==> src/rtl/skinny_sbox8_pkg.sv <==
// Shared constants for the bit-sliced SKINNY-128 8-bit S-box: width, round count,
// and the inter-round bit permutation.
package skinny_sbox8_pkg;

    localparam int unsigned SboxWidth = 8;
    localparam int unsigned NumRounds = 4;

    // PermSrc[i] is the source bit of x that lands in output bit i after P.
    localparam logic [SboxWidth-1:0][2:0] PermSrc = {
        3'd2, 3'd1, 3'd7, 3'd6, 3'd4, 3'd0, 3'd3, 3'd5
    };

    typedef enum logic {
        ModePerm,
        ModeSwap
    } round_mode_e;

endpackage

==> src/rtl/skinny_sbox8_round.sv <==
// One S-box round: two NOR/XOR updates, then either the full permutation P
// or (final round) a swap of bits 1 and 2.
module skinny_sbox8_round
    import skinny_sbox8_pkg::*;
(
    input  logic [SboxWidth-1:0] x_i,
    input  round_mode_e          mode_i,
    output logic [SboxWidth-1:0] x_o
);

    logic [SboxWidth-1:0] mixed;
    logic [SboxWidth-1:0] permuted;
    logic [SboxWidth-1:0] swapped;

    always_comb begin
        mixed    = x_i;
        mixed[4] = x_i[4] ^ ~(x_i[7] | x_i[6]);
        mixed[0] = x_i[0] ^ ~(x_i[3] | x_i[2]);
    end

    for (genvar i = 0; i < SboxWidth; i++) begin : g_perm
        assign permuted[i] = mixed[PermSrc[i]];
    end

    assign swapped = {mixed[7:3], mixed[1], mixed[2], mixed[0]};

    // mode_i is tied off per instance, so this mux reduces to wiring.
    always_comb begin
        x_o = permuted;
        if (mode_i == ModeSwap) begin
            x_o = swapped;
        end
    end

endmodule

==> src/rtl/skinny_sbox8_hs.sv <==
// SKINNY-128 8-bit S-box: four chained bit-sliced rounds giving a zero-latency
// result, plus an enabled output register with asynchronous active-high reset.
module skinny_sbox8_hs
    import skinny_sbox8_pkg::*;
(
    input  logic                 clk,
    input  logic                 rst,
    input  logic                 en,
    input  logic [SboxWidth-1:0] si,
    output logic [SboxWidth-1:0] so,
    output logic [SboxWidth-1:0] so_r
);

    logic [NumRounds:0][SboxWidth-1:0] x;
    logic [SboxWidth-1:0]              so_r_q;

    assign x[0] = si;

    for (genvar r = 0; r < int'(NumRounds); r++) begin : g_round
        localparam round_mode_e Mode = (r == int'(NumRounds) - 1) ? ModeSwap : ModePerm;

        skinny_sbox8_round u_round (
            .x_i   (x[r]),
            .mode_i(Mode),
            .x_o   (x[r+1])
        );
    end

    assign so = x[NumRounds];

    always_ff @(posedge clk or posedge rst) begin
        if (rst) begin
            so_r_q <= '0;
        end else if (en) begin
            so_r_q <= so;
        end
    end

    assign so_r = so_r_q;

endmodule

==> config.mk <==
export PLATFORM = ihp-sg13g2
export DESIGN_NAME = skinny_sbox8_hs
export DESIGN_NICKNAME = d
export VERILOG_FILES = /design/src/rtl/skinny_sbox8_pkg.sv /design/src/rtl/skinny_sbox8_round.sv /design/src/rtl/skinny_sbox8_hs.sv
export SDC_FILE = /design/constraint.sdc
export NUM_CORES = 1
export LEC_CHECK = 0
export ABC_AREA = 1
export BUFFER_PORTS_ARGS = -buffer_cell sg13g2_buf_2
export CAP_MARGIN = 30
export CORE_AREA = 20 20 83 86
export DETAILED_ROUTE_END_ITERATION = 12
export DIE_AREA = 0 0 103 106
export GPL_ROUTABILITY_DRIVEN = 1
export SLEW_MARGIN = 20
export SYNTH_ARGS = -nofsm -noshare
export SYNTH_HDL_FRONTEND = slang
export SYNTH_SLANG_ARGS = --single-unit
==> constraint.sdc <==
create_clock -name clk -period 1 [get_ports clk]
set_clock_uncertainty 0.05 [all_clocks]
set_input_delay 0.1 -clock clk [delete_from_list [all_inputs] [get_ports clk]]
set_output_delay 0.1 -clock clk [all_outputs]
set_load 0.02 [all_outputs]
# After elaboration in Yosys (flattened, before gate mapping)
# Cells that the tools add are included.
dict set report word_totals {
  regBits 8
  input_bits 11
  output_inout_bits 16
}
dict set report op_classes {
  n_bitwise 24
}
# cell count
set op_table {}
lappend op_table {{inverter 1 bit} 8}
lappend op_table {{bitwise OR 1 bit} 8}
lappend op_table {{XOR 1 bit} 8}

# Logic depth before layout (Yosys ltp)
# Gate-level depths: netlist (run 1).
dict set report logic_depth {
  word_depth 12
  ltp_mapped 11
  depth_no_buf 11
}

# Modules after synthesis
# A second synthesis (run 1) with hierarchy kept.
dict set report hier_totals {
  hier_cells 145
  hier_area_um2 1740.0
}
# mod n_inst cells_each area_per_inst_um2 seq_area_each_um2
set modules_own_cells {}
lappend modules_own_cells {skinny_sbox8_round 4 27 254.0 0.0}
lappend modules_own_cells {skinny_sbox8_hs 1 37 723.9 391.9}

# Worst setup path after synthesis (run 1)
# No wires, ideal clock.
dict set report synth_path {
  path_type {input to register}
  from {input si[6]}
  to {register so_r_q[4], in the netlist so_r[4]}
  setup_time_ns 0.121
  t_arrival_ns 0.894
  slack_ns -0.065
  cell_stages 7
  path_buffers 0
  cell_sequence {nor2_2 > xnor2_1 > nand3_1 > nand2_2 > nand2_1 > xnor2_1 > mux2_1}
}
dict set report synth_between {
  elab_chain_len 9
}
# element line_no
set synth_lines {}
lappend synth_lines {{from (decl)} skinny_sbox8_hs.sv:9} ;# input logic [SboxWidth-1:0] si,
lappend synth_lines {{bitwise OR 1 bit (*)} skinny_sbox8_round.sv:17} ;# mixed[4] = x_i[4] ^ ~(x_i[7] | x_i[6]);
lappend synth_lines {{inverter 1 bit (*)} skinny_sbox8_round.sv:17}
lappend synth_lines {{XOR 1 bit (*)} skinny_sbox8_round.sv:17}
lappend synth_lines {{bitwise OR 1 bit} skinny_sbox8_round.sv:18} ;# mixed[0] = x_i[0] ^ ~(x_i[3] | x_i[2]);
lappend synth_lines {{inverter 1 bit} skinny_sbox8_round.sv:18}
lappend synth_lines {{XOR 1 bit} skinny_sbox8_round.sv:18}
lappend synth_lines {{bitwise OR 1 bit (*)} skinny_sbox8_round.sv:17}
lappend synth_lines {{inverter 1 bit (*)} skinny_sbox8_round.sv:17}
lappend synth_lines {{XOR 1 bit (*)} skinny_sbox8_round.sv:17}
lappend synth_lines {{named net so[4]} skinny_sbox8_hs.sv:10} ;# output logic [SboxWidth-1:0] so,
lappend synth_lines {{to (signal assigned)} skinny_sbox8_hs.sv:35} ;# so_r_q <= so;
lappend synth_lines {{to (decl)} skinny_sbox8_hs.sv:15} ;# logic [SboxWidth-1:0] so_r_q;
# Mark *: on every way through the listed nets, which the timed path passes. The rest lies on a longest branch.
# A chain may end at the register's enable or synchronous reset.

# Final worst setup path (run 1)
dict set report layout_path {
  from {input si[2]}
  to {output so[4]}
}
dict set report layout_between {
  elab_chain_len 9
}
# element line_no
set layout_lines {}
lappend layout_lines {{bitwise OR 1 bit} skinny_sbox8_round.sv:18}
lappend layout_lines {{inverter 1 bit} skinny_sbox8_round.sv:18}
lappend layout_lines {{XOR 1 bit} skinny_sbox8_round.sv:18}
lappend layout_lines {{bitwise OR 1 bit} skinny_sbox8_round.sv:18}
lappend layout_lines {{inverter 1 bit} skinny_sbox8_round.sv:18}
lappend layout_lines {{XOR 1 bit} skinny_sbox8_round.sv:18}
lappend layout_lines {{bitwise OR 1 bit} skinny_sbox8_round.sv:17}
lappend layout_lines {{inverter 1 bit} skinny_sbox8_round.sv:17}
lappend layout_lines {{XOR 1 bit} skinny_sbox8_round.sv:17}
lappend layout_lines {{to (decl)} skinny_sbox8_hs.sv:10}
# Every way passes these cells.

==> impl_metrics.py, run 1 <==
metrics = {
    "placement": {
        "placed_area_sq_um": 1190,
        "gp_congestion": 0.530,
        "io_buffer_count": 26,
        "dp_hpwl_um": 1800,
    },
    "floorplan": {
        "die_y_um": 106,
        "start_util_pct": 22.1,
        "nWellTaps": 0,
        "fp.dieW_um": 103,
        "die_area_sq_um": 10900,
        "rows": 16,
        "ioPinCount": 27,
        "core_area_sq_um": 3770,
    },
    "timing": {
        "finalSetupViolations": 5,
        "period_needed_ps": 1170,
        "setup_slack_ps": -171,
        "slew_viol_final": 0,
        "post-route-period-util_pct": 117,
        "holdWs_ps": 100,
        "finalHoldViolations": 0,
        "drv_fanout": 0,
        "tns_ps": -617,
        "rsz0062_at_grt": "true",
        "relSlewSlack_pct": 90.9,
        "fmax_mhz": 854,
        "tightest_slew_ps": 227,
    },
    "detailed_routing": {
        "vias_per_cell": 4.65,
        "drt-total-wl_um": 2360,
        "drt_iter0_drc": 24,
        "drt-pass1-iter-count": 4,
        "post-route-drc-count": 0,
        "ant_nets": 0,
        "num_vias": 526,
        "wl_per_cell_um": 20.9,
    },
    "critical_path": {
        "max_stage_delay_ps": 130,
        "cp_max_fo": 4,
        "arrival_ps": 1020,
        "crit_required_ps": 850,
        "critPathBufInv": 5,
        "cp-end-kind": "primary output",
        "r2r_setup_slack_ps": 530,
        "criticalPathCategory": "input port to primary output",
        "crit_family": "buffers and inverters",
        "crit_path_top_delay_cell": "buf_2",
        "crit_top_cell": "nand2_2",
        "cp-start-kind": "input port",
        "crit_chain": "buf_16 > nor2_2 > xnor2_1 > buf_2 > nand2_2 > nand2_2 > nand2_2 > buf_1 > buf_2 > nand2_2 > xnor2_1 > buf_2",
    },
    "synthesis": {
        "synth.distinct_cells": 14,
        "syn_nets": 70,
        "yosys.area.top_type_share_pct": 47.1,
        "avgSynthCellArea_sq_um": 14.1,
        "synthTopCellsByArea": "dfrbpq_1, nand2_1, xnor2_1",
        "yosysWarningCount": 1,
        "synthesis.area_sq_um": 833,
        "synth_top_area_cell": "dfrbpq_1",
        "syn_inst": 59,
        "ys_seq_area_share_pct": 47.1,
        "synth-seq-cells": 8,
    },
    "power_and_ir_drop": {
        "p_sw_w": 0.000238,
        "p_per_area_nw_per_um2": 626,
        "leakage_nw": 151,
        "power.internal_w": 0.000703,
        "vdd_drop_max_mv": 4.48,
        "sw_frac_of_total_pct": 25.3,
        "power.share.combinational_pct": 34.8,
        "pwr-share-seq_pct": 51.6,
        "pwr-share-clk_pct": 13.5,
    },
    "global_route": {
        "overflow": 0,
        "track_usage_pct": 2.78,
        "grt_start_max_net_pins": 9,
        "grt_pass1_wl_um": 3200,
        "antenna_found_initial": 0,
        "first_global_vias": 515,
    },
    "clock_network": {
        "clk_pin_slew_ps": 50,
        "cts.path.max_buffers": 2,
        "htree_num_levels": 1,
        "cts_hold_buf": 0,
        "cts_tree": "done",
        "cts_buffers": 3,
        "clk_latency_ps": 150,
        "clock-sinks": 8,
        "clock-root-buffer": "buf_2",
    },
    "final_layout": {
        "area_growth_syn_to_layout_pct": 80.6,
        "layout.nets": 126,
        "layout.cells.most_common": "buf_2",
        "drive_gt1_share_pct": 45.1,
        "final_util_pct": 39.9,
        "largest_reg_flops": 8,
        "final_cell_mix": "buf_2, buf_1, nand2_2, dfrbpq_1",
        "stdcell_area_sq_um": 1500,
        "diodes": 0,
    },
    "status": {
        "status": "finished, violations left",
        "violations": "setup timing",
    },
    "worst_hold_path": {
        "hold_class": "input port to flip-flop",
    },
    "job": {
        "max_cap_violations": 0,
    },
}
through the flow:
step | power [W] | worst slack (ps) | cells
floorplan | 0.000612 | -65.0 | 59
global placement | 0.000731 | -137 | 101
global route | 0.000987 | -253 | 113
CTS | 0.000890 | -147 | 106
detailed placement | 0.000735 | -180 | 101
finish | 0.000942 | -171 | 113
worst paths after layout:
path	from	to	cells after the start
worst max-delay path	si[2]	so[4]	12
worst min-delay path	en	so_r[1]	2
worst max register to register	so_r[2]	so_r[2]	2
worst min register to register	so_r[0]	so_r[0]	2
max in group asynchronous	rst	so_r[1]	2
min in group asynchronous	rst	so_r[5]	2
area by class of cell:
class | instances | area, sq um
fillers | 258 | 2270
repair buffers | 52 | 617
multi-input cells | 40 | 406
flip-flops and latches | 8 | 392
inverters | 10 | 61.7
clock buffers | 3 | 27.2
power groups by stage:
stage	clock network, W	registers [W]	logic, W
after floorplan	0	0.000515	0.0000977
after global placement	0	0.000490	0.000240
after detailed placement	0	0.000491	0.000244
after CTS	0.000133	0.000486	0.000271
after global routing	0.000146	0.000488	0.000353
final	0.000128	0.000486	0.000328
what timing repair did:
item / in CTS / in global routing
pin swaps: 9 / 16
setup buffers: 3 / 9
resized for setup: 5 / 21
endpoints found under the setup margin: 5 / 7
cell families (layout without fill, tap and decap cells):
logic type / after synthesis / after routing / share of synthesized area, %
AO/OA/AOI/OAI: 6 / 6 / 6.54
XOR/XNOR: 5 / 5 / 8.71
buffers and inverters: 11 / 65 / 7.41
flip-flops: 8 / 8 / 47.1
multiplexers: 1 / 1 / 2.18
AND/OR/NAND/NOR: 28 / 28 / 28.1
routing by layer:
metal / GRT usage, % / routed length, um
Metal4: 0 / 0
Metal3: 4.51 / 1030
Metal5: 0 / 0
Metal2: 6.99 / 1340
synthesized netlist by cell type, drive strengths merged:
library cell / count
buf: 1
nand3: 6
and2: 1
dfrbpq: 8
nand2: 10
mux2: 1
nand2b: 2
xor2: 1
nor2: 9
inv: 10
a21oi: 6
xnor2: 4
No activity file was read; power rests on OpenSTA's default activity.
==> inputs of run 2 (changes only) <==
--- a/config.mk
+++ b/config.mk
@@ -6,11 +6,11 @@
 export NUM_CORES = 1
 export LEC_CHECK = 0
 export ABC_AREA = 1
-export BUFFER_PORTS_ARGS = -buffer_cell sg13g2_buf_2
+export BUFFER_PORTS_ARGS = -buffer_cell sg13g2_buf_1
 export CAP_MARGIN = 30
-export CORE_AREA = 20 20 83 86
+export CORE_AREA = 18 18 81 84
 export DETAILED_ROUTE_END_ITERATION = 12
-export DIE_AREA = 0 0 103 106
+export DIE_AREA = 0 0 99 102
 export GPL_ROUTABILITY_DRIVEN = 1
 export SLEW_MARGIN = 20
 export SYNTH_ARGS = -nofsm -noshare
==> run 2 against run 1 <==
Compared with the run above:
- the flow still finishes with violations (setup timing)
- non-clock buffer count down 2
- register-to-register slack about the same
- flip-flop and latch count did not move
- largest cell class unchanged
==> impl_metrics.py, run 2 (same netlist as run 1, synthesis figures left out) <==
metrics = {
    "status": {
        "status": "finished, violations left",
        "violations": "setup timing",
    },
    "timing": {
        "slew_viol_final": 0,
        "fmax_mhz": 865,
        "finalSetupViolations": 5,
        "setup_slack_ps": -156,
        "rsz0062_at_grt": "true",
        "holdWs_ps": 153,
        "tightest_slew_ps": 203,
        "tns_ps": -453,
        "finalHoldViolations": 0,
        "drv_fanout": 0,
        "relSlewSlack_pct": 91.9,
        "post-route-period-util_pct": 116,
        "period_needed_ps": 1160,
    },
    "detailed_routing": {
        "drt_iter0_drc": 25,
        "dr_wl_metal4_um": 0,
        "wl_per_cell_um": 18.6,
        "ant_nets": 0,
        "vias_per_cell": 4.41,
        "drt-pass1-iter-count": 3,
        "dr_wl_metal3_um": 828,
        "wl_metal2_um": 1240,
        "num_vias": 489,
        "drt-total-wl_um": 2070,
        "post-route-drc-count": 0,
    },
    "floorplan": {
        "nWellTaps": 0,
        "start_util_pct": 20.8,
        "ioPinCount": 27,
        "core_area_sq_um": 4010,
        "die_area_sq_um": 10100,
        "rows": 17,
        "fp.dieW_um": 99,
        "die_y_um": 102,
    },
    "clock_network": {
        "clk_pin_slew_ps": 40,
        "cts.path.max_buffers": 2,
        "htree_num_levels": 1,
        "cts_tree": "done",
        "cts_buffers": 3,
        "clock-sinks": 8,
        "cts_hold_buf": 0,
        "clock-root-buffer": "buf_2",
        "clk_latency_ps": 150,
    },
    "final_layout": {
        "largest_reg_flops": 8,
        "area_growth_syn_to_layout_pct": 67.1,
        "diodes": 0,
        "layout.nets": 124,
        "multiInputGateArea_sq_um": 405,
        "regArea_sq_um": 392,
        "nFillCells": 295,
        "final_cell_mix": "buf_1, inv_1, dfrbpq_1",
        "final_util_pct": 34.7,
        "layout.cells.most_common": "buf_1",
        "drive_gt1_share_pct": 22.5,
    },
    "critical_path": {
        "cp-start-kind": "input port",
        "crit_chain": "buf_16 > nor2_2 > xnor2_1 > buf_1 > nand3_1 > nand2_2 > nand3_1 > nand2_2 > nand3_1 > and2_2 > buf_8",
        "r2r_setup_slack_ps": 540,
        "crit_family": "simple AND/OR/NAND/NOR gates",
        "crit_path_top_delay_cell": "and2_2",
        "cp_max_fo": 4,
        "crit_top_cell": "nand3_1",
        "critPathBufInv": 3,
        "cp-end-kind": "primary output",
        "max_stage_delay_ps": 120,
        "criticalPathCategory": "input port to primary output",
        "arrival_ps": 1010,
        "crit_required_ps": 850,
    },
    "global_route": {
        "grt_pass1_wl_um": 3280,
        "first_global_vias": 529,
        "overflow": 0,
        "grt_start_max_net_pins": 9,
        "antenna_found_initial": 0,
        "track_usage_pct": 3.09,
    },
    "power_and_ir_drop": {
        "pwr-share-clk_pct": 13.4,
        "pwr-share-seq_pct": 54.9,
        "power.internal_w": 0.000666,
        "vdd_drop_max_mv": 1.76,
        "p_sw_w": 0.000218,
        "sw_frac_of_total_pct": 24.7,
        "power.share.combinational_pct": 31.7,
        "leakage_nw": 165,
        "p_per_area_nw_per_um2": 635,
    },
    "placement": {
        "dp_hpwl_um": 1730,
        "io_buffer_count": 26,
        "gp_congestion": 0.521,
    },
    "worst_hold_path": {
        "hold_class": "input port to flip-flop",
    },
    "job": {
        "max_cap_violations": 0,
    },
}
## run 2: cell types whose count changed in the layout (fill, tap and decap cells not counted), sizes merged
| cell | before | now |
|---|---|---|
| buf | 55 | 53 |
## run 2: power groups by stage
stage,clock (W),sequential [W],combinational [W]
6_report,0.000118,0.000486,0.000280
3_3_place_gp,0,0.000490,0.000217
4_1_cts,0.000121,0.000487,0.000262
3_5_place_dp,0,0.000492,0.000222
5_1_grt,0.000140,0.000489,0.000311
2_1_floorplan,0,0.000515,0.0000977
## run 2: cell type report
cell class / count / share of cell area [%]
clock buffer: 3 / 1.96
inverter: 10 / 4.04
timing repair buffer: 50 / 36.8
sequential: 8 / 28.2
multi-input combinational: 40 / 29.1
## run 2: repair_timing
action	in CTS	in global routing
setup buffers	7	8
pin swaps	12	12
gates resized for setup	14	10
endpoints found under the setup margin	7	8
## run 2: metal layers
layer | vias up | track usage [%] | part of all wire [%]
Metal1 | 292 | - | -
Metal4 | 0 | 0 | 0
Metal3 | 0 | 4.50 | 40
Metal5 | - | 0 | 0
Metal2 | 197 | 8.23 | 60
## run 2: worst register-to-register path, stage delays in order, from the launching register on
cell and delay [ps]:
dfrbpq_1 190, nor2_1 40, a21oi_1 70
## run 2: metrics by stage
step	cell area, sq um	worst slack [ps]	power (W)	std cells
3_3_place_gp	1140	-177	0.000707	101
6_report	1390	-156	0.000884	111
5_1_grt	1390	-255	0.000939	111
3_5_place_dp	1140	-231	0.000713	101
2_1_floorplan	835	-65.0	0.000612	59
4_1_cts	1300	-156	0.000870	108
## run 2: final timing paths
kind / startpoint / to / cells after the start
max in group asynchronous: rst / so_r[2] / 2
max: si[3] / so[0] / 11
min in group asynchronous: rst / so_r[3] / 2
min reg2reg: so_r[7] / so_r[7] / 2
max reg2reg: so_r[3] / so_r[3] / 2
min: en / so_r[1] / 2
==> inputs of run 3 (changes only) <==
--- a/config.mk
+++ b/config.mk
@@ -5,7 +5,6 @@
 export SDC_FILE = /design/constraint.sdc
 export NUM_CORES = 1
 export LEC_CHECK = 0
-export ABC_AREA = 1
 export BUFFER_PORTS_ARGS = -buffer_cell sg13g2_buf_1
 export CAP_MARGIN = 30
 export CORE_AREA = 18 18 81 84
==> run 3 against run 2 <==
Compared with the run above:
- the flow still finishes with violations (setup timing)
- clock-buffer cell count did not move
- routed wire length rose by 17%
- fmax fell by 1.4%
- combinational power barely moved
- die area did not move
- sequential share of layout area fell by 2.6 points
- via count rose by 26%
- synthesized cell count rose by 6.8%
- flip-flop and latch count did not move
- critical path depth fell by 4
- worst hold slack improved by 26 ps
- cell count rose by 7.2%
- critical endpoint unchanged
- largest power group unchanged
==> impl_metrics.py, run 3 <==
metrics = {
    "worst_hold_path": {
        "hold_depth": 4,
        "hold_class": "input port to flip-flop",
        "min_delay_worst_endpoint": "so_r[2]",
        "hp-start": "en",
    },
    "synthesis": {
        "ys_seq_area_share_pct": 37.8,
        "yosys.area.top_type_share_pct": 37.8,
        "synth_top_area_cell": "dfrbpq_1",
        "synth_most_common_cell": "dfrbpq_1",
        "yosys-top-cells-count": "dfrbpq_1, inv_1, mux2_1, nand3_1",
        "synth-main-ff-cell": "dfrbpq_1",
        "synth-seq-cells": 8,
        "yosys.area_share.simple_pct": 22.7,
        "synth_compound_area_share_pct": 11.2,
        "synthesis.area_sq_um": 1040,
        "synth-xor-area-share_pct": 6.99,
        "yosysWarningCount": 1,
        "syn_nets": 74,
        "synth.distinct_cells": 19,
        "avgSynthCellArea_sq_um": 16.5,
        "muxShareOfSynthArea_pct": 12.4,
        "synth_comb_area_leader": "simple AND/OR/NAND/NOR gates",
        "syn_inst": 63,
        "synthTopCellsByArea": "dfrbpq_1, mux2_1, xnor2_1",
    },
    "timing": {
        "finalSetupViolations": 3,
        "tightest_slew_ps": 213,
        "relSlewSlack_pct": 91.5,
        "rsz0062_at_grt": "true",
        "setup_slack_ps": -172,
        "slew_viol_final": 0,
        "post-route-period-util_pct": 117,
        "finalHoldViolations": 0,
        "fmax_mhz": 853,
        "holdWs_ps": 179,
        "drv_fanout": 0,
        "period_needed_ps": 1170,
    },
    "global_route": {
        "metal3_usage_pct": 5.05,
        "track_usage_pct": 3.47,
        "first_global_vias": 618,
        "grt_start_max_net_pins": 9,
        "overflow": 0,
        "grt_pass1_wl_um": 3850,
        "top_usage_layer": "Metal2",
        "grt_use_metal2_pct": 9.26,
        "antenna_found_initial": 0,
        "grtUsagemetal4_pct": 0,
    },
    "critical_path": {
        "max_stage_delay_ps": 200,
        "cp_max_fo": 3,
        "r2r_end": "so_r[0]",
        "crit_path_top_delay_cell": "and4_1",
        "r2r_start": "so_r[0]",
        "r2r_setup_slack_ps": 490,
        "crit_chain": "buf_8 > o21ai_1 > and4_1 > mux2_2 > mux2_1 > xnor2_1 > buf_2",
        "reg2reg_depth": 2,
        "arrival_ps": 1020,
        "cp-end-kind": "primary output",
        "critPathBufInv": 2,
        "criticalPathCategory": "input port to primary output",
        "crit_required_ps": 850,
        "crit_family": "multiplexers",
        "cp-start-kind": "input port",
    },
    "floorplan": {
        "fp.dieW_um": 99,
        "rows": 17,
        "ioPinCount": 27,
        "die_area_sq_um": 10100,
        "die_y_um": 102,
        "start_util_pct": 25.9,
        "core_area_sq_um": 4010,
        "nWellTaps": 0,
    },
    "placement": {
        "place_inst": 109,
        "io_buffer_count": 26,
        "dp_slack_ps": -239,
        "dp_hpwl_um": 2020,
        "gp_congestion": 0.538,
    },
    "detailed_routing": {
        "drt-pass1-iter-count": 4,
        "wl_per_cell_um": 20.3,
        "drt_iter0_drc": 25,
        "num_vias": 614,
        "vias_per_cell": 5.16,
        "drt-total-wl_um": 2420,
        "ant_nets": 0,
        "post-route-drc-count": 0,
    },
    "final_layout": {
        "largest_reg_flops": 8,
        "fin_cells": 119,
        "drive_gt1_share_pct": 16.8,
        "final_cell_mix": "buf_1, buf_2, dfrbpq_1",
        "area_growth_syn_to_layout_pct": 47.6,
        "layout.nets": 132,
        "final_util_pct": 38.2,
        "diodes": 0,
        "layout.cells.most_common": "buf_1",
    },
    "power_and_ir_drop": {
        "power.share.combinational_pct": 31.3,
        "pwr-share-clk_pct": 13.3,
        "pwr-share-seq_pct": 55.4,
        "vdd_drop_max_mv": 1.68,
        "leakage_nw": 161,
        "p_per_area_nw_per_um2": 589,
        "power.internal_w": 0.000682,
        "sw_frac_of_total_pct": 24.4,
        "p_total_w": 0.000902,
        "p_sw_w": 0.000220,
    },
    "status": {
        "violations": "setup timing",
        "status": "finished, violations left",
    },
    "clock_network": {
        "clk_pin_slew_ps": 50,
        "htree_num_levels": 1,
        "cts_buffers": 3,
        "cts_hold_buf": 0,
        "cts.path.max_buffers": 2,
        "clk_latency_ps": 150,
        "clock-sinks": 8,
        "cts_tree": "done",
        "clock-root-buffer": "buf_2",
    },
    "job": {
        "max_cap_violations": 0,
    },
}
-- run 3: cell types whose count changed after synthesis, moves of 2 or more --
cell,before,now
a21o_1,0,2
and3_1,0,2
and4_1,0,2
inv_1,10,6
mux2_1,1,6
nand2_1,8,4
nand2_2,2,0
nand2b_1,2,0
nor2_1,7,3
nor2_2,2,0
o21ai_1,0,5
or3_2,0,3
-- run 3: stage by stage --
step | cell area [sq um] | TNS, ps
after floorplan | 1040 | -499
after global placement | 1330 | -769
after detailed placement | 1330 | -1080
after CTS | 1460 | -345
after global routing | 1530 | -842
final | 1530 | -377
-- run 3: repair_timing --
| action | in CTS | in global routing |
|---|---|---|
| setup endpoints to repair | 6 | 8 |
| pin swaps | 9 | 7 |
| setup buffers | 8 | 7 |
| gates resized for setup | 13 | 6 |
| hold endpoints to repair | 0 | 0 |
-- run 3: worst max path at each step --
stage | startpoint | end | slack [ps] | cells past startpoint
after detailed placement | si[2] | so[0] | -240 | 8
final | si[3] | so[0] | -170 | 7
after floorplan | si[2] | so_r[1] | -210 | 6
after global placement | si[2] | so[0] | -210 | 8
after CTS | si[2] | so[0] | -160 | 7
after global routing | si[6] | so[0] | -250 | 7
-- run 3: power groups by stage --
stage / clock network, W / logic [W] / registers, W
after floorplan: 0 / 0.000127 / 0.000532
after CTS: 0.000123 / 0.000273 / 0.000502
after global routing: 0.000138 / 0.000312 / 0.000505
after detailed placement: 0 / 0.000246 / 0.000506
after global placement: 0 / 0.000242 / 0.000506
final: 0.000120 / 0.000282 / 0.000500
-- run 3: tightest hold or removal path, delay by kind of cell --
family          cells  cell delay, ps
buf+inv             3             170
compound gates      1              90
-- run 3: cells by family (layout without fill, tap and decap cells) --
| family | Yosys count | count (layout) |
|---|---|---|
| AND/OR/NAND/NOR | 23 | 23 |
| multiplexers | 7 | 7 |
| flip-flops | 8 | 8 |
| XOR/XNOR | 5 | 5 |
| buffers and inverters | 8 | 64 |
| AO/OA/AOI/OAI | 12 | 12 |
-- run 3: per-layer routing --
layer / part of all wire [%] / wire length [um]
Metal3: 42 / 1020
Metal5: 0 / 0
Metal2: 55 / 1340
Metal4: 2.7 / 65
-- run 3: final cells by class --
type | instances | area, sq um
timing repair buffer | 55 | 523
inverter | 6 | 32.7
fill | 274 | 2480
clock buffer | 3 | 27.2
multi-input combinational | 47 | 557
sequential | 8 | 392
